**config.mk**
```make
export PLATFORM = ihp-sg13g2
export DESIGN_NAME = gate_op_arbiter
export DESIGN_NICKNAME = d
export VERILOG_FILES = /design/src/rtl/gate_op_arbiter.sv
export SDC_FILE = /design/constraint.sdc
export NUM_CORES = 1
export LEC_CHECK = 0
export BUFFER_PORTS_ARGS = -buffer_cell sg13g2_buf_4
export CORE_ASPECT_RATIO = 1.75
export CORE_UTILIZATION = 30
export DETAILED_ROUTE_END_ITERATION = 7
export RECOVER_POWER = 25
export SYNTH_ARGS = -nofsm -noshare
export SYNTH_HDL_FRONTEND = slang
export SYNTH_SLANG_ARGS = --single-unit
```
**constraint.sdc**
```tcl
create_clock -name clk -period 2.6 [get_ports clk]
set_clock_uncertainty 0.1 [all_clocks]
set_input_delay 0.26 -clock clk [delete_from_list [all_inputs] [get_ports clk]]
set_output_delay 0.26 -clock clk [all_outputs]
set_load 0.1 [all_outputs]
```
**src/rtl/gate_op_arbiter.sv**
```systemverilog
`default_nettype none
// ============================================================================
// Module      : gate_op_arbiter
// Description : Round-robin front end sharing one registered 7-function logic
//               unit between two valid/ready requesters (accept/exec/respond).
// Revision    : 1.0 - initial release
// ============================================================================
module gate_op_arbiter #(
   parameter int W = 8
) (
   input  logic         clk,
   input  logic         rst_n,
   input  logic         req0_valid,
   output logic         req0_ready,
   input  logic [2:0]   req0_op,
   input  logic [W-1:0] req0_a,
   input  logic [W-1:0] req0_b,
   input  logic         req1_valid,
   output logic         req1_ready,
   input  logic [2:0]   req1_op,
   input  logic [W-1:0] req1_a,
   input  logic [W-1:0] req1_b,
   output logic         rsp_valid,
   input  logic         rsp_ready,
   output logic         rsp_id,
   output logic [W-1:0] rsp_data,
   output logic         rsp_err,
   output logic         busy
);

   typedef enum logic [1:0] {
      S_IDLE = 2'd0,
      S_EXEC = 2'd1,
      S_RESP = 2'd2
   } state_t;

   localparam logic [2:0] c_op_and  = 3'd0;
   localparam logic [2:0] c_op_or   = 3'd1;
   localparam logic [2:0] c_op_not  = 3'd2;
   localparam logic [2:0] c_op_nand = 3'd3;
   localparam logic [2:0] c_op_nor  = 3'd4;
   localparam logic [2:0] c_op_xor  = 3'd5;
   localparam logic [2:0] c_op_xnor = 3'd6;

   state_t       r_state;
   state_t       w_state_nxt;
   logic         r_run;
   logic         r_last_grant;
   logic [2:0]   r_op;
   logic [W-1:0] r_a;
   logic [W-1:0] r_b;
   logic         r_id;
   logic [W-1:0] r_rsp_data;
   logic         r_rsp_err;
   logic         r_rsp_id;

   logic         w_idle;
   logic         w_grant0;
   logic         w_grant1;
   logic         w_accept;
   logic         w_rsp_fire;
   logic [W-1:0] w_result;
   logic         w_err;

   // r_run keeps both readies low while reset is held and for one cycle after.
   always_comb begin
      w_idle     = (r_state == S_IDLE);
      w_grant0   = w_idle & r_run & req0_valid & (~req1_valid | r_last_grant);
      w_grant1   = w_idle & r_run & req1_valid & (~req0_valid | ~r_last_grant);
      w_accept   = w_grant0 | w_grant1;
      w_rsp_fire = (r_state == S_RESP) & rsp_ready;
   end

   always_comb begin
      w_state_nxt = S_IDLE;
      case (r_state)
         S_IDLE:  w_state_nxt = w_accept ? S_EXEC : S_IDLE;
         S_EXEC:  w_state_nxt = S_RESP;
         S_RESP:  w_state_nxt = w_rsp_fire ? S_IDLE : S_RESP;
         default: w_state_nxt = S_IDLE;
      endcase
   end

   always_ff @(posedge clk or negedge rst_n) begin
      if (!rst_n) begin
         r_state <= S_IDLE;
         r_run   <= 1'b0;
      end else begin
         r_state <= w_state_nxt;
         r_run   <= 1'b1;
      end
   end

   always_comb begin
      w_result = '0;
      w_err    = 1'b0;
      case (r_op)
         c_op_and:  w_result = r_a & r_b;
         c_op_or:   w_result = r_a | r_b;
         c_op_not:  w_result = ~r_a;
         c_op_nand: w_result = ~(r_a & r_b);
         c_op_nor:  w_result = ~(r_a | r_b);
         c_op_xor:  w_result = r_a ^ r_b;
         c_op_xnor: w_result = ~(r_a ^ r_b);
         default:   w_err    = 1'b1;
      endcase
   end

   always_ff @(posedge clk or negedge rst_n) begin
      if (!rst_n) begin
         r_last_grant <= 1'b1;
         r_op         <= '0;
         r_a          <= '0;
         r_b          <= '0;
         r_id         <= 1'b0;
         r_rsp_data   <= '0;
         r_rsp_err    <= 1'b0;
         r_rsp_id     <= 1'b0;
      end else begin
         if (w_accept) begin
            r_op <= w_grant1 ? req1_op : req0_op;
            r_a  <= w_grant1 ? req1_a  : req0_a;
            r_b  <= w_grant1 ? req1_b  : req0_b;
            r_id <= w_grant1;
         end
         if (r_state == S_EXEC) begin
            r_rsp_data <= w_result;
            r_rsp_err  <= w_err;
            r_rsp_id   <= r_id;
         end
         // Priority flips only once the response has actually been consumed.
         if (w_rsp_fire) begin
            r_last_grant <= r_rsp_id;
         end
      end
   end

   assign req0_ready = w_grant0;
   assign req1_ready = w_grant1;
   assign rsp_valid  = (r_state == S_RESP);
   assign rsp_id     = r_rsp_id;
   assign rsp_data   = r_rsp_data;
   assign rsp_err    = r_rsp_err;
   assign busy       = ~w_idle;

endmodule
`default_nettype wire

```
==> flow_summary_export.csv <==
group,metric,value,unit
grt,grt_first_pass_wirelength,11.1,mm
placed_design,gp_congestion,0.515,
placed_design,port_buffers,56,
yosys,yosys.area.top_type,"dfrbpq_1",
yosys,synth-simple-area-share,12.0,%
yosys,yosysWarnings,1,
power,p_leak,482,nW
status,status,"finished clean",
routing,dr.pass1.iters,4,
floorplanning,tap_cells,0,
routing,dr_total_vias,1735,
setup_path,r2r_cells,6,
floorplanning,initial_core_util,30.6,%
timing,worstMarginPinSlew,295,ps
timing,slew-limit-headroom,88.2,%
setup_path,worstPathRequired,2530,ps
cts,postCtsSetupBuffers,0,
floorplanning,boundaryPins,57,
floorplanning,core.rowCount,38,
cts,numCtsBuffers,9,
setup_path,crit_slowest_cell,"and4_1",
setup_path,crit_chain,"nor2_2 -> and4_1 -> buf_1 -> buf_1 -> a22oi_1 -> o21ai_1",
power,finalPower,2.62,mW
routing,drcViolationCount,0,
timing,hold_ws,186,ps
finish,nets,342,
setup_path,r2r-end,"r_a[5]",
timing,drv_fanout,0,
placed_design,post_dp_cell_area,4310,um^2
yosys,ys_ff_latch,34,
floorplanning,fp.dieW,118,um
timing,fmax,0.755,GHz
setup_path,r2r_start,"r_state[1]",
setup_path,cpMostUsedCell,"buf_1",
timing,rsz0062_at_grt,"false",
timing,finalCriticalPeriod,1320,ps
setup_path,max_stage_delay,280,ps
power,power.density,577,nW/um^2
yosys,synthDistinctLibCells,27,
timing,finalHoldViolations,0,
cts,cts_resized,0,
routing,wl_per_cell,23.4,um
grt,grtUsageTotal,4.77,%
setup_path,cp-end-kind,"register",
timing,finalMaxSlewViolations,0,
setup_path,critPathArrivalTime,1260,ps
cts,cts_tree,"built",
timing,period_share,51.0,%
yosys,synth_area_per_cell,15.7,um^2
cts,cts.reportedPaths.clkPinSlew,30,ps
finish,area_growth,25.1,%
setup_path,cp_max_fo,8,
yosys,yosysSeqAreaShare,45.9,%
routing,drt_wl_total,7.09,mm
grt,grt_overflow_total,0,
finish,diodes,0,
worst_hold_path,worstHoldPathType,"input port to register",
grt,grt_pass1_vias,1714,
cts,cts_max_path_buffers,2,
yosys,syn_inst,231,
cts,postCtsHoldBufs,0,
cts,clock-root-buffer,"buf_8",
yosys,synthesis.nets,274,
timing,setup_violations,0,
routing,avgViaCountPerCell,5.73,
timing,worst_slack,1280,ps
finish,final_cell_mix,"55 x buf_4, 41 x a22oi_1, 35 x inv_1",
yosys,synth_comb_area_leader,"compound AO/OA/AOI/OAI gates",
setup_path,crit_path_start_kind,"register",
setup_path,worstSetupPathType,"register to register",
yosys,synthMuxAreaShare,4.00,%
worst_hold_path,min-delay-start,"rsp_ready",
setup_path,cp_top_family,"simple AND/OR/NAND/NOR gates",
power,vdd_drop_max,0.00890,V
cts,cts_max_level,3,
grt,grt_max_degree,9,
setup_path,r2r_slack,1280,ps
cts,clk_latency,170,ps
yosys,synth_top_area_share,45.9,%
finish,final_area,4550,um^2
worst_hold_path,holdPathStages,3,
placed_design,dp_hpwl,5.92,mm
floorplanning,chipHeight,181,um
setup_path,path_buf_inv,2,
finish,layout-drive-gt1-share,22.8,%
floorplanning,die-area,21300,um^2
yosys,synth_area_leaders,"dfrbpq_1 46%, a22oi_1 12%, o21ai_1 7.5%",
placed_design,dp_slack,1210,ps
yosys,synth_area,3630,um^2
timing,tns,0,ps
yosys,synth-xor-area-share,3.20,%
grt,antenna_found_initial,0,
worst_hold_path,min_to,"r_last_grant",
finish,layout_commonest_cell,"buf_4",
run,maxCapViolations,0,
routing,drtAntennaViolNets,0,
cts,clock_sinks,34,
yosys,synth_compound_area_share,23.1,%
routing,drtIter0Drc,69,
floorplanning,core,11900,um^2
==> per-layer routing <==
metal / up-vias / wire length [um] / share of wire (%) / GRT usage (%)
Metal5: - / 0 / 0 / 0
Metal4: 0 / 175 / 2.5 / 0
Metal3: 23 / 2800 / 39 / 6.71
Metal2: 736 / 4120 / 58 / 13.1
Metal1: 976 / - / - / -
==> cell type report <==
type / instances / area [um^2]
repair buffers: 73 / 929
inverters: 29 / 158
flip-flops and latches: 34 / 1670
tie cells: 1 / 7.26
multi-input cells: 151 / 1540
fillers: 766 / 7310
clock buffers: 9 / 212
clock inverters: 6 / 32.7
==> power breakdown <==
part	switching (mW)	internal [mW]	total, mW
Clock	0.145	0.260	0.406
Sequential	0.145	1.02	1.16
Combinational	0.644	0.408	1.05
==> stage by stage <==
step | cells | util (%)
after global placement | 288 | 36.3
after global routing | 303 | 38.3
after floorplan | 231 | -
final | 303 | 38.3
after detailed placement | 288 | 36.3
after CTS | 303 | 38.4
==> worst register-to-register path, stage delays in order (launching register included) <==
cell and delay (ps):
dfrbpq_1 190, nor2_2 110, and4_1 280, buf_1 180, buf_1 190, a22oi_1 100, o21ai_1 50
==> logic make-up after synthesis <==
| group | Yosys count |
|---|---|
| xor+xnor | 8 |
| flops | 34 |
| simple gates | 51 |
| buf+inv | 45 |
| mux | 8 |
| compound gates | 84 |
| other cells | 1 |
==> how the worst max path moves through the flow <==
stage / startpoint / to / slack [ps] / cells after the start
2_1_floorplan: r_state[1] / r_last_grant / 1200 / 4
3_3_place_gp: req0_valid / r_b[5] / 1270 / 7
3_5_place_dp: req0_valid / r_a[5] / 1210 / 7
4_1_cts: r_state[1] / req1_ready / 1250 / 3
5_1_grt: r_state[1] / r_a[3] / 1130 / 6
6_report: r_state[1] / r_a[5] / 1280 / 6
==> sequential cells by signal (all words and copies together) (netlist names) <==
name,count
r_id,1
rsp_data,8
rsp_err,1
r_a,8
r_state,2
r_run,1
r_b,8
rsp_id,1
r_last_grant,1
r_op,3
==> synthesized netlist by cell type <==
master    number
nor2_2         1
buf_8          8
nand2b_1       6
nor3_2         1
and4_2         1
nor2b_2        2
nor2_1        18
nor3_1         1
nand3_1        2
and2_1         2
nand2_1       13
a21oi_1       12
nand4_1        1
or2_1          1
dfrbpq_1      34
a221oi_1       1
and4_1         1
xnor2_1        8
o21ai_1       30
buf_4          1
inv_1         29
tiehi          1
a22oi_1       41
buf_1          2
nor2b_1        1
mux2_1         8
buf_2          5
Note: power is estimated with default switching activity, not from simulation.
